## config.mk

```make
export PLATFORM = asap7
export DESIGN_NAME = mem_stage_sram_controller_flat
export DESIGN_NICKNAME = d
export VERILOG_FILES = /design/src/rtl/mem_stage_sram_controller_if.sv /design/src/rtl/mem_stage_sram_controller.sv /design/src/flat_wrapper.sv
export SDC_FILE = /design/constraint.sdc
export NUM_CORES = 1
export LEC_CHECK = 0
export BUFFER_PORTS_ARGS = -buffer_cell BUFx2_ASAP7_75t_R
export CAP_MARGIN = 20
export CORE_MARGIN = 3
export CORE_UTILIZATION = 47
export CORNER = TC
export CTS_CLUSTER_SIZE = 14
export DETAILED_ROUTE_END_ITERATION = 8
export PLACE_DENSITY = 0.76
export SYNTH_ARGS = -nofsm -noshare
export SYNTH_HDL_FRONTEND = slang
export SYNTH_SLANG_ARGS = --single-unit
```

## constraint.sdc

```tcl
# times in ps, capacitances in fF
create_clock -name clk -period 200 [get_ports clk]
set_input_delay 20 -clock clk [delete_from_list [all_inputs] [get_ports clk]]
set_output_delay 20 -clock clk [all_outputs]
set_load 1 [all_outputs]
```

## src/rtl/mem_stage_sram_controller_if.sv

```systemverilog
// rtl/mem_stage_sram_controller_if.sv - pipeline request and 16-bit SRAM pin bundle
interface mem_stage_sram_controller_if #(
    parameter int SRAM_AW = 18
);
    logic               wr_en;
    logic               rd_en;
    logic [31:0]        address;
    logic [31:0]        wdata;
    logic [31:0]        rdata;
    logic               ready;
    logic [SRAM_AW-1:0] sram_addr;
    logic [15:0]        sram_dq_out;
    logic [15:0]        sram_dq_in;
    logic               sram_dq_oe;
    logic               sram_we_n;
    logic               sram_oe_n;

    modport master (
        output wr_en, rd_en, address, wdata, sram_dq_in,
        input  rdata, ready, sram_addr, sram_dq_out, sram_dq_oe, sram_we_n, sram_oe_n
    );

    modport slave (
        input  wr_en, rd_en, address, wdata, sram_dq_in,
        output rdata, ready, sram_addr, sram_dq_out, sram_dq_oe, sram_we_n, sram_oe_n
    );
endinterface

```

## src/rtl/mem_stage_sram_controller.sv

```systemverilog
// rtl/mem_stage_sram_controller.sv - 32-bit load/store split into two 16-bit SRAM accesses
module mem_stage_sram_controller #(
    parameter int ADDR_OFFSET = 1024,
    parameter int SRAM_AW     = 18,
    parameter int SRAM_WAIT   = 1
) (
    input  logic                        clk,
    input  logic                        rst,
    mem_stage_sram_controller_if.slave  bus
);
    localparam int              CW      = (SRAM_WAIT > 0) ? $clog2(SRAM_WAIT + 1) : 1;
    localparam logic [CW-1:0]   CNT_MAX = CW'(SRAM_WAIT);
    localparam logic [SRAM_AW:0] OFFSET = (SRAM_AW + 1)'(ADDR_OFFSET);

    typedef enum logic [1:0] {IDLE, LOW, HIGH, DONE} state_t;

    state_t           state, state_n;
    logic [CW-1:0]    cnt, cnt_n;
    logic             op_wr;
    logic [SRAM_AW:0] addr_lat;
    logic [31:0]      wdata_lat;
    logic [31:0]      rdata_q;
    logic             req;
    logic             phase_end;
    logic [SRAM_AW:0] addr_off;
    logic             addr_unused;

    assign req       = bus.wr_en | bus.rd_en;
    assign phase_end = (cnt == CNT_MAX);
    // Only the bits that reach the SRAM word address are kept; the subtraction
    // still needs the low two bits so a borrow propagates correctly.
    assign addr_off    = addr_lat - OFFSET;
    assign addr_unused = ^{bus.address[31:SRAM_AW+1], addr_off[1:0]};
    assign bus.rdata   = rdata_q;

    always_ff @(posedge clk) begin
        if (rst) begin
            state <= IDLE;
            cnt   <= '0;
        end else begin
            state <= state_n;
            cnt   <= cnt_n;
        end
    end

    always_ff @(posedge clk) begin
        if (rst) begin
            op_wr     <= 1'b0;
            addr_lat  <= '0;
            wdata_lat <= '0;
            rdata_q   <= '0;
        end else begin
            if (state == IDLE && req) begin
                op_wr     <= bus.wr_en;
                addr_lat  <= bus.address[SRAM_AW:0];
                wdata_lat <= bus.wdata;
            end
            if (!op_wr && phase_end) begin
                if (state == LOW)
                    rdata_q[15:0] <= bus.sram_dq_in;
                else if (state == HIGH)
                    rdata_q[31:16] <= bus.sram_dq_in;
            end
        end
    end

    always_comb begin
        state_n         = state;
        cnt_n           = cnt;
        bus.ready       = 1'b0;
        bus.sram_addr   = '0;
        bus.sram_dq_out = '0;
        bus.sram_dq_oe  = 1'b0;
        bus.sram_we_n   = 1'b1;
        bus.sram_oe_n   = 1'b1;
        case (state)
            IDLE: begin
                bus.ready = ~req;
                if (req) begin
                    state_n = LOW;
                    cnt_n   = '0;
                end
            end
            LOW, HIGH: begin
                if (phase_end) begin
                    cnt_n   = '0;
                    state_n = (state == LOW) ? HIGH : DONE;
                end else begin
                    cnt_n = cnt + CW'(1);
                end
                bus.sram_addr = {addr_off[SRAM_AW:2], state == HIGH};
                if (op_wr) begin
                    bus.sram_we_n   = 1'b0;
                    bus.sram_dq_oe  = 1'b1;
                    bus.sram_dq_out = (state == HIGH) ? wdata_lat[31:16] : wdata_lat[15:0];
                end else begin
                    bus.sram_oe_n = 1'b0;
                end
            end
            DONE: begin
                bus.ready = 1'b1;
                state_n   = IDLE;
            end
            default: state_n = IDLE;
        endcase
    end
endmodule
```

## src/flat_wrapper.sv

```systemverilog
// flat-port wrapper written by rule: the top's interface ports become plain ports
module mem_stage_sram_controller_flat 
#(
    parameter int ADDR_OFFSET = 1024,
    parameter int SRAM_AW     = 18,
    parameter int SRAM_WAIT   = 1
)
  (clk, rst, bus_wr_en, bus_rd_en, bus_address, bus_wdata, bus_sram_dq_in, bus_rdata, bus_ready, bus_sram_addr, bus_sram_dq_out, bus_sram_dq_oe, bus_sram_we_n, bus_sram_oe_n);
  mem_stage_sram_controller_if #(.SRAM_AW(SRAM_AW)) bus_i ();
  input  logic clk;
  input  logic rst;
  input wire logic [$bits(bus_i.wr_en)-1:0] bus_wr_en;
  input wire logic [$bits(bus_i.rd_en)-1:0] bus_rd_en;
  input wire logic [$bits(bus_i.address)-1:0] bus_address;
  input wire logic [$bits(bus_i.wdata)-1:0] bus_wdata;
  input wire logic [$bits(bus_i.sram_dq_in)-1:0] bus_sram_dq_in;
  output wire logic [$bits(bus_i.rdata)-1:0] bus_rdata;
  output wire logic [$bits(bus_i.ready)-1:0] bus_ready;
  output wire logic [$bits(bus_i.sram_addr)-1:0] bus_sram_addr;
  output wire logic [$bits(bus_i.sram_dq_out)-1:0] bus_sram_dq_out;
  output wire logic [$bits(bus_i.sram_dq_oe)-1:0] bus_sram_dq_oe;
  output wire logic [$bits(bus_i.sram_we_n)-1:0] bus_sram_we_n;
  output wire logic [$bits(bus_i.sram_oe_n)-1:0] bus_sram_oe_n;
  assign bus_i.wr_en = bus_wr_en;
  assign bus_i.rd_en = bus_rd_en;
  assign bus_i.address = bus_address;
  assign bus_i.wdata = bus_wdata;
  assign bus_i.sram_dq_in = bus_sram_dq_in;
  assign bus_rdata = bus_i.rdata;
  assign bus_ready = bus_i.ready;
  assign bus_sram_addr = bus_i.sram_addr;
  assign bus_sram_dq_out = bus_i.sram_dq_out;
  assign bus_sram_dq_oe = bus_i.sram_dq_oe;
  assign bus_sram_we_n = bus_i.sram_we_n;
  assign bus_sram_oe_n = bus_i.sram_oe_n;
  mem_stage_sram_controller #(.ADDR_OFFSET(ADDR_OFFSET), .SRAM_AW(SRAM_AW), .SRAM_WAIT(SRAM_WAIT)) u_core (.clk(clk), .rst(rst), .bus(bus_i));
endmodule
```

==> out/qor.txt, run 1 <==
Largest net degree at the start of global routing -> 38
Final hold viol count -> 0
Worst-path cell chain -> BUFx3 > XOR2x2 > NAND2x2 > BUFx6f > AOI211x1 > BUFx3
Die ar. -> 298 um^2
1st-iter DRT viols -> 134
Worst EP arrival -> 267 ps
Grt M3 use -> 13.3%
Die Ht -> 17.3 um
Fillers -> 556
PwrDens -> 19900 mW/mm^2
Initial core utilization -> 49.3%
Slew headroom -> 81.1%
Die span in x -> 17.3 um
Commonest cells after routing, fill and taps aside -> BUFx2 (203), DFFHQNx1 (85), INVx1 (82), OA211x2 (82), OR2x2 (49)
Diodes inserted -> 0
Fmax -> 3.49 GHz
Flop pwr share -> 37.2%
Critical Path Most Common Cell -> BUFx3
RSZ-0062 raised after global routing -> yes
Pins Over Slew Limit -> 0
Max incr delay on CP -> 59 ps
FP Rows -> 40
Final Net Count -> 823
Num Clock Sinks -> 85
Worst EP required -> 180 ps
Area grow syn2layout -> 48.7%
Clock-pin slew of the registers on the worst-case setup and hold paths -> 26 ps
Crit-path leading delay family -> buffers and inverters
CTS root buffer -> BUFx4
Failing checks -> setup timing
DRT Wirelength -> 1960 um
Crit Path Max Fanout -> 8
Worst-Margin Slew -> 60.4 ps
CP Capture Type -> primary output
Comb power frac -> 45.1%
Internal -> 1.22 mW
CTS tree -> done
Routed vias/inst -> 6.89
H-Tree Depth -> 3
Gr busiest metal -> M2
Final worst path period share -> 143%
Hold Crit Class -> primary input to flop
Clock power frac -> 17.7%
GPL Wtd Cong -> 0.569
Fin area -> 88.5 um^2
Crit start category -> flop
Synth cell types -> 24
DR WL/cell -> 2.38 um
TritonCTS buffer count -> 9
Share of cells above drive strength 1 -> 65.6%
DRT Pass-1 Iters -> 5
Total gr overflow -> 0
Post-DRT Antenna Nets -> 0
Run status -> complete, but fails checks
Synth top area share -> 41.6%
Synthesized cell area -> 59.5 um^2
Placed cell area -> 73.0 um^2
Skew final -> 3.91 ps
Register bit total from synthesis -> 85
I/O pin count -> 154
Clock Latency Late Sink -> 64 ps
Crit-path slowest cell -> DFFHQNx1
VDD IR-drop max -> 0.0120 V
Crit path buf inv count -> 3
Final setup fails -> 122
Global Route Usage Sum -> 7.32%
Post-synth top area cell -> DFFHQNx1
Vias in the first global route -> 5126
Core area -> 121 um^2
Most common cell after layout, fill and taps aside -> BUFx2
Max-Cap Viols -> 0
Net Count, Synth -> 550
Fin util -> 73.3%
Setup WS post-layout -> -86.6 ps
Synth warnings -> 1
GR Layer Usage M4 -> 4.51%
NetSw -> 0.548 mW
Leak pwr -> 89.9 nW
R2R Setup Slk -> -64 ps
Post-Syn Instances -> 466
DRC errors left -> 0
Hpwl dp -> 1300 um
Critical Setup Path Class -> flop to primary output
Place WS -> -34.6 ps
Area contributors post-synth -> DFFHQNx1 (42%), OA211x2 (16%), OR2x2 (7.2%), INVx1 (6.3%), OR5x1 (6.3%)
Minimum clock period -> 287 ps
M2 GRT Util -> 14.0%
Switching Share -> 31.1%
First-pass GRT wire length -> 2790 um
Max Buffers Root-to-Sink -> 2
Synthesized area per cell -> 0.128 um^2
Sequential share of the synthesized area -> 41.6%
# port buffers -> 138
Routed via count -> 5675
[state kept, by name, indices dropped and copies added, names as in the netlist]
register          flops
u_core.addr_lat      17
u_core.state          2
u_core.op_wr          1
u_core.cnt            1
u_core.wdata_lat     32
u_core.bus.rdata     32
[Yosys cell counts (all sizes together)]
cell type	n
AND2	14
AND3	22
AND4	4
AND5	1
AO21	4
AOI21	5
AOI211	17
BUF	41
DFFHQN	85
INV	88
NAND2	5
NOR2	3
OA21	7
OA211	82
OR2	49
OR3	3
OR5	32
XNOR2	3
XOR2	1
[metrics by stage]
stage | instances | power [mW] | TNS (ps) | hold WS, ps
floorplan | 466 | 1.13 | -899 | 14.7
global placement | 683 | 1.27 | -2251 | 41.0
detailed placement | 683 | 1.27 | -2495 | 41.0
CTS | 802 | 1.70 | -6257 | 0.126
global route | 824 | 1.82 | -7723 | -0.711
finish | 824 | 1.76 | -7105 | 1.37
[tightest hold or removal path, delay by kind of cell]
family | cells | cell delay, ps
AO/OA/AOI/OAI | 1 | 30
buffers and inverters | 2 | 32
[layout make-up]
type,count,area [um^2],area share [%]
Clock inverter,4,0.350,0.395
Sequential cell,85,24.8,28.0
Clock buffer,12,1.36,1.53
Timing Repair Buffer,300,27.4,30.9
Inverter,88,4.05,4.58
Tap cell,80,2.33,2.64
Multi-Input combinational cell,255,28.3,31.9
[power groups by stage]
stage	sequential [mW]	clock [mW]	combinational, mW
CTS	0.656	0.313	0.734
finish	0.656	0.312	0.796
detailed placement	0.677	0	0.597
global route	0.660	0.328	0.830
global placement	0.677	0	0.590
floorplan	0.678	0	0.451
[routing by layer]
layer	vias up	wire, um
M1	2172	-
M2	2936	633
M3	460	870
M4	105	289
M5	2	169
M6	0	0
M7	-	0
[cells by family (layout without fill, tap and decap cells)]
family	after synthesis	count (layout)	share of synthesized area, %
compound gates	115	115	23.8
simple gates	133	136	21.5
flops	85	85	41.6
buf+inv	129	404	12.0
xor+xnor	4	4	1.08
[timing repair]
item / in CTS / in global routing
hold buffers: 75 / 16
setup endpoints to repair: 120 / 122
pin swaps: 19 / 42
resized for setup: 79 / 42
cloned: 17 / 3
setup buffers: 12 / 4
hold endpoints to repair: 52 / 16
[worst paths after layout]
path                                                     endpoint                         startpoint  depth (start not counted)
worst min-delay path            u_core.wdata_lat[23]$_SDFFE_PP0P_                      bus_wdata[23]                          3
worst max-delay path                           bus_sram_dq_out[6]       u_core.state[0]$_SDFFE_PP0P_                          6
worst max register to register  u_core.wdata_lat[31]$_SDFFE_PP0P_       u_core.state[1]$_SDFFE_PP0P_                          7
worst min register to register  u_core.bus.rdata[26]$_SDFFE_PP0P_  u_core.bus.rdata[26]$_SDFFE_PP0P_                          2
Power figures use the tool's default switching activity.
==> run 2: changes to the inputs <==
--- a/config.mk
+++ b/config.mk
@@ -12,7 +12,10 @@
 export CORNER = TC
 export CTS_CLUSTER_SIZE = 14
 export DETAILED_ROUTE_END_ITERATION = 8
+export GPL_TIMING_DRIVEN = 1
+export MAX_ROUTING_LAYER = M5
 export PLACE_DENSITY = 0.76
+export SKIP_CTS_REPAIR_TIMING = 1
 export SYNTH_ARGS = -nofsm -noshare
 export SYNTH_HDL_FRONTEND = slang
 export SYNTH_SLANG_ARGS = --single-unit
==> run 2 against run 1 <==
  * The flow still finishes with violations (setup timing)
  * Clock power grew 16%
  * Die area is the same
  * Cell area shrank 4.1%
  * Sequential power is essentially flat
  * Critical endpoint is now bus_sram_dq_out[15]
  * Final cell count shrank 0.97%
  * Register-to-register slack gained 14 ps
==> out/qor.txt, run 2 (synthesis gave the netlist of run 1 again) <==
Total negative slack -> -6055 ps (+1050 ps)
1st-iter DRT viols -> 143 (+6.7%)
Failing checks -> setup timing
Worst-Margin Slew -> 61.3 ps (+0.864 ps)
VDD IR-drop max -> 0.0145 V (+21%)
CP Capture Type -> primary output
Initial core utilization -> 49.3% (unchanged)
Worst EP arrival -> 274 ps (+8 ps)
Vias in the first global route -> 4455 (-13%)
Largest net degree at the start of global routing -> 38 (unchanged)
Worst EP required -> 180 ps (about the same)
Global Route Usage Sum -> 8.34% (+1.0 points)
I/O pin count -> 154 (unchanged)
Crit start category -> flop
Setup WS post-layout -> -94.3 ps (-7.76 ps)
Routed via count -> 5460 (-3.8%)
Final setup fails -> 120 (-1.6%)
Hpwl dp -> 1290 um (-1.1%)
Run status -> complete, but fails checks
TritonCTS buffer count -> 9 (unchanged)
Most common cell after layout, fill and taps aside -> BUFx2
Critical Setup Path Class -> flop to primary output
Area grow syn2layout -> 42.6%
Share of cells above drive strength 1 -> 64.9% (-0.65 points)
FP Rows -> 40 (unchanged)
Hold Crit Class -> primary input to flop
Min-delay src -> rst
CTS root buffer -> BUFx4
Post-DRT Antenna Nets -> 0 (unchanged)
R2R Setup Slk -> -50 ps (+14 ps)
Die span in x -> 17.3 um (unchanged)
Fmax -> 3.40 GHz (-2.6%)
First-pass GRT wire length -> 2440 um (-13%)
Commonest cells after routing, fill and taps aside -> BUFx2 (224), INVx1 (84), DFFHQNx1 (84), OA211x2 (82)
DR WL/cell -> 2.26 um (-4.9%)
Critical R2R Launch -> u_core.state[1]$_SDFFE_PP0P_
Die ar. -> 298 um^2 (unchanged)
Num Clock Sinks -> 85 (unchanged)
Die Ht -> 17.3 um (unchanged)
RSZ-0062 raised after global routing -> yes
Fin area -> 84.9 um^2 (-4.1%)
Clock Latency Late Sink -> 64 ps (about the same)
Max Buffers Root-to-Sink -> 2 (unchanged)
Diodes inserted -> 0 (unchanged)
Place WS -> -33.6 ps (+1.01 ps)
DRT Wirelength -> 1850 um (-5.9%)
PwrDens -> 20200 mW/mm^2 (+1.2%)
Critical Path Source -> u_core.state[0]$_SDFFE_PP0P_
GPL Wtd Cong -> 0.617 (+8.3%)
DRC errors left -> 0 (unchanged)
H-Tree Depth -> 3 (unchanged)
Max-Cap Viols -> 0 (unchanged)
Clock-pin slew of the registers on the worst-case setup and hold paths -> 26 ps (about the same)
Pins Over Slew Limit -> 0 (unchanged)
Slew headroom -> 80.9% (-0.27 points)
Final hold viol count -> 0 (unchanged)
CTS tree -> done
Core area -> 121 um^2 (unchanged)
Total gr overflow -> 0 (unchanged)
# port buffers -> 138 (unchanged)
Routed vias/inst -> 6.69 (-2.8%)
Placed cell area -> 72.9 um^2 (-0.12%)
Leak pwr -> 80.9 nW (-9.9%)
Final worst path period share -> 147% (+3.9 points)
Crit Path Max Fanout -> 8 (unchanged)
Final Net Count -> 815 (-0.97%)
Skew final -> 4.20 ps (+0.290 ps)
Minimum clock period -> 294 ps (+7.76 ps)
DRT Pass-1 Iters -> 4 (-1)
==> run 2: cell types whose count changed in the layout (fill, tap and decap cells not counted), sizes merged <==
| cell | delta |
|---|---|
| AND4 | -1 |
| OR3 | -1 |
| INV | -3 |
| BUF | -3 |
==> run 2: cell type report <==
type	count	area [um^2]
clock inverters	1	0.0729
fillers	605	35.9
well taps	80	2.33
repair buffers	294	23.8
multi-input cells	253	27.9
flip-flops and latches	85	24.8
clock buffers	15	2.03
inverters	88	3.94
==> run 2: where the power goes <==
part | internal (mW) | total [mW] | leakage [nW] | switching [mW]
Sequential | 0.616 | 0.658 | 19.1 | 0.0420
Combinational | 0.394 | 0.691 | 59.1 | 0.297
Clock | 0.193 | 0.363 | 2.75 | 0.170
Total | 1.20 | 1.71 | 80.9 | 0.509
==> run 2: path summary, 6_finish.rpt <==
check / end / depth (start not counted)
worst max register to register: u_core.wdata_lat[13]$_SDFFE_PP0P_ / 5
worst min register to register: u_core.bus.rdata[15]$_SDFFE_PP0P_ / 2
worst min-delay path: u_core.state[1]$_SDFFE_PP0P_ / 4
worst max-delay path: bus_sram_dq_out[15] / 6
==> run 2: layer usage <==
metal	vias to the layer above	track usage, %	wire [um]	share of wire [%]
M7	-	-	0	0
M6	0	-	0	0
M5	0	4.39	151	8.2
M4	94	3.90	251	14
M3	380	10.7	821	44
M2	2835	12.9	623	34
M1	2151	-	-	-
==> run 2: per-stage QoR <==
stage               hold WS, ps  util [%]  power, mW  cells
floorplan                  14.7         -       1.13    466
global placement           40.9      60.4       1.27    682
detailed placement         42.0      60.4       1.27    682
CTS                       -31.4      62.1       1.62    698
global route              -1.12      70.3       1.77    816
finish                     2.65      70.3       1.71    816
==> run 2: worst max-delay path: stages, from the launching register on <==
cell      delay (ps)
DFFHQNx1          65
BUFx3             26
XOR2x2            38
NAND2x2           15
BUFx6f            25
AOI211x1          17
BUFx3             21
==> run 3: changes to the inputs <==
--- a/config.mk
+++ b/config.mk
@@ -5,10 +5,11 @@
 export SDC_FILE = /design/constraint.sdc
 export NUM_CORES = 1
 export LEC_CHECK = 0
+export ABC_AREA = 1
 export BUFFER_PORTS_ARGS = -buffer_cell BUFx2_ASAP7_75t_R
 export CAP_MARGIN = 20
 export CORE_MARGIN = 3
-export CORE_UTILIZATION = 47
+export CORE_UTILIZATION = 48
 export CORNER = TC
 export CTS_CLUSTER_SIZE = 14
 export DETAILED_ROUTE_END_ITERATION = 8
==> constraint.sdc (replaced) <==
# times in ps, capacitances in fF
create_clock -name clk -period 250 [get_ports clk]
set_input_delay 25 -clock clk [delete_from_list [all_inputs] [get_ports clk]]
set_output_delay 25 -clock clk [all_outputs]
set_load 1 [all_outputs]
==> run 3 against run 2 <==
  * Wire length fell by 7.6%
  * Highest routed layer unchanged
  * Utilization is 5.0 points lower
  * Final cell count grew 7.6%
  * Die area is 6.4% higher
  * Worst setup slack improved by 46 ps
  * Critical path depth unchanged
  * Non-clock buffer count shrank 60
  * Clock power down 45%
  * The run still ends with setup timing unresolved
  * Cell area increased by 2.6%
  * Total power shrank 38%
  * Global-route usage decreased by 0.57 points
==> out/qor.txt, run 3 <==
Min-delay src -> bus_address[2]
Num Clock Sinks -> 85 (unchanged)
# port buffers -> 138 (unchanged)
Area grow syn2layout -> 30.4%
Run status -> complete, but fails checks
Post-Syn Instances -> 587 (+26%)
Synthesized cell area -> 66.8 um^2 (+12%)
CTS root buffer -> BUFx4
Skew final -> 3.61 ps (-0.588 ps)
VDD IR-drop max -> 0.00432 V (-70%)
Worst-Margin Slew -> 141 ps (+79.6 ps)
Max-Cap Viols -> 0 (unchanged)
Slew headroom -> 56.0% (-25 points)
Synthesized area per cell -> 0.114 um^2 (-11%)
Final worst path period share -> 119%
GPL Wtd Cong -> 0.573 (-7.1%)
Top post-synthesis cells by count -> INVx1 (151), AOI21x1 (86), DFFHQNx1 (85)
Setup WS post-layout -> -48.3 ps (+46.1 ps)
Failing checks -> setup timing
I/O pin count -> 154 (unchanged)
Post-synth top area cell -> DFFHQNx1
Count leader, synth -> INVx1
FFs w/ async S/R, synth -> 0% (unchanged)
Critical Setup Path Class -> flop to primary output
First-pass GRT wire length -> 2420 um (-0.49%)
Synth cell types -> 25 (+4.2%)
Synth top area share -> 37.1% (-4.5 points)
FF-to-FF End -> u_core.addr_lat[6]$_SDFFE_PP0P_
Max Buffers Root-to-Sink -> 2 (unchanged)
DRC errors left -> 0 (unchanged)
Diodes inserted -> 0 (unchanged)
WHS Path Cells -> 5 (+1)
Worst EP arrival -> 273 ps (about the same)
Global Route Usage Sum -> 7.77% (-0.57 points)
Worst EP required -> 225 ps (+45 ps)
Crit Path Max Fanout -> 7 (-1)
Worst reg-to-reg path cell count -> 7 (+2)
Finished Layout Cells -> 878 (+7.6%)
DRT Pass-1 Iters -> 4 (unchanged)
Fmax -> 3.35 GHz
Core area -> 133 um^2 (+11%)
RSZ-0062 raised after global routing -> yes
Most common cell after layout, fill and taps aside -> BUFx2
Final setup fails -> 38 (-68%)
Largest net degree at the start of global routing -> 55 (+45%)
Pins Over Slew Limit -> 0 (unchanged)
Share of cells above drive strength 1 -> 44.3% (-21 points)
H-Tree Depth -> 3 (unchanged)
PwrDens -> 12300 mW/mm^2 (-39%)
TritonCTS buffer count -> 9 (unchanged)
DRT Wirelength -> 1710 um (-7.6%)
WHS Endpoint -> u_core.addr_lat[2]$_SDFFE_PP0P_
Total gr overflow -> 0 (unchanged)
Register bit total from synthesis -> 85 (unchanged)
Sequential share of the synthesized area -> 37.1% (-4.5 points)
Fillers -> 696 (+15%)
FP Rows -> 42 (+5.0%)
Total power -> 1.07 mW (-38%)
Crit start category -> flop
R2R Setup Slk -> 6 ps (+56 ps)
Hpwl dp -> 1250 um (-3.0%)
Routed via count -> 5175 (-5.2%)
Clock Latency Late Sink -> 63 ps (about the same)
Routed vias/inst -> 5.89 (-12%)
CP Capture Type -> primary output
DR WL/cell -> 1.94 um (-14%)
Minimum clock period -> 298 ps
Final Net Count -> 878 (+7.7%)
Vias in the first global route -> 4602 (+3.3%)
Clock-pin slew of the registers on the worst-case setup and hold paths -> 24 ps (-2 ps)
Final hold viol count -> 0 (unchanged)
Synth warnings -> 1 (unchanged)
CTS tree -> done
1st-iter DRT viols -> 120 (-16%)
Hold Crit Class -> primary input to flop
Area contributors post-synth -> DFFHQNx1 (37%), AOI21x1 (15%), OA21x2 (11%), INVx1 (9.9%), AO21x1 (4.5%)
Die span in x -> 17.8 um (+3.2%)
Placed Cells -> 787 (+15%)
Initial core utilization -> 50.0% (+0.73 points)
Die ar. -> 317 um^2 (+6.4%)
Critical R2R Launch -> u_core.state[1]$_SDFFE_PP0P_
Commonest cells after routing, fill and taps aside -> BUFx2 (191), INVx1 (151), AOI21x1 (86), DFFHQNx1 (84), OA21x2 (71)
Leak pwr -> 82.0 nW (+1.3%)
Die Ht -> 17.8 um (+3.2%)
Net Count, Synth -> 671 (+22%)
Post-DRT Antenna Nets -> 0 (unchanged)
Ys flop type -> DFFHQNx1
-- run 3: changes by cell type after synthesis, moves of 17 or more --
cell,delta
AND3x1,-18
AO21x1,+30
AOI211x1,-17
AOI21x1,+81
INVx1,+65
NAND2x1,+25
NOR2x1,+24
OA211x2,-82
OA21x2,+64
OR2x2,-48
OR3x1,+29
OR5x1,-32
-- run 3: per-layer routing --
metal | global-route usage, % | part of all wire, % | routed length, um | vias to the layer above
M6 | - | 0 | 0 | 0
M1 | - | - | - | 2212
M7 | - | 0 | 0 | -
M4 | 4.79 | 13 | 226 | 79
M5 | 2.95 | 5.6 | 96 | 0
M3 | 10.6 | 47 | 801 | 274
M2 | 11.3 | 34 | 582 | 2610
-- run 3: how the worst max path moves through the flow --
| stage | startpoint | endpoint | slack (ps) | cells past startpoint |
|---|---|---|---|---|
| final | u_core.state[0]$_SDFFE_PP0P_ | bus_sram_addr[9] | -48 | 6 |
| after global routing | u_core.state[0]$_SDFFE_PP0P_ | bus_sram_addr[9] | -59 | 6 |
| after CTS | u_core.state[0]$_SDFFE_PP0P_ | bus_sram_dq_out[2] | -66 | 6 |
| after detailed placement | u_core.state[0]$_SDFFE_PP0P_ | bus_sram_dq_out[2] | 9 | 6 |
| after global placement | u_core.state[0]$_SDFFE_PP0P_ | bus_sram_dq_out[6] | 11 | 6 |
| after floorplan | u_core.state[1]$_SDFFE_PP0P_ | bus_sram_dq_out[10] | 19 | 6 |
-- run 3: power by group --
part | internal [mW] | switching [mW] | total [mW] | leakage, nW
registers | 0.461 | 0.0256 | 0.487 | 19.1
clock network | 0.0764 | 0.123 | 0.199 | 1.28
logic | 0.175 | 0.207 | 0.382 | 61.6
total | 0.712 | 0.355 | 1.07 | 82.0
-- run 3: cells by family (layout without fill, tap and decap cells) --
kind of cell	Yosys count	count (layout)	share of synthesized area [%]
compound gates	197	197	31.4
flops	85	85	37.1
buf+inv	196	403	16.0
simple gates	109	109	15.5
-- run 3: area by class of cell --
class	count	area [um^2]	area share, %
flip-flops and latches	85	24.8	28.5
well taps	84	2.45	2.81
clock buffers	11	1.11	1.27
multi-input cells	306	32.0	36.7
repair buffers	234	19.6	22.5
inverters	158	7.17	8.23
-- run 3: worst max-delay path, stage by stage, from the launching register on --
cell and delay (ps):
DFFHQNx2 78, NAND2x2 25, BUFx3 25, NAND2x2 12
BUFx3 27, AND2x2 22, BUFx2 20
-- run 3: through the flow --
stage                     hold slack, ps  cell area [um^2]  setup TNS [ps]  setup slack, ps  util (%)
after detailed placement            63.7              77.7               0             8.76      58.2
after global routing                6.86              87.1           -2093            -59.3      65.3
after global placement              63.1              77.7               0             11.1      58.2
final                               10.0              87.1           -1622            -48.3      65.3
after floorplan                     42.9              66.8               0             18.8         -
after CTS                          -8.88              78.8           -2052            -65.7      59.1
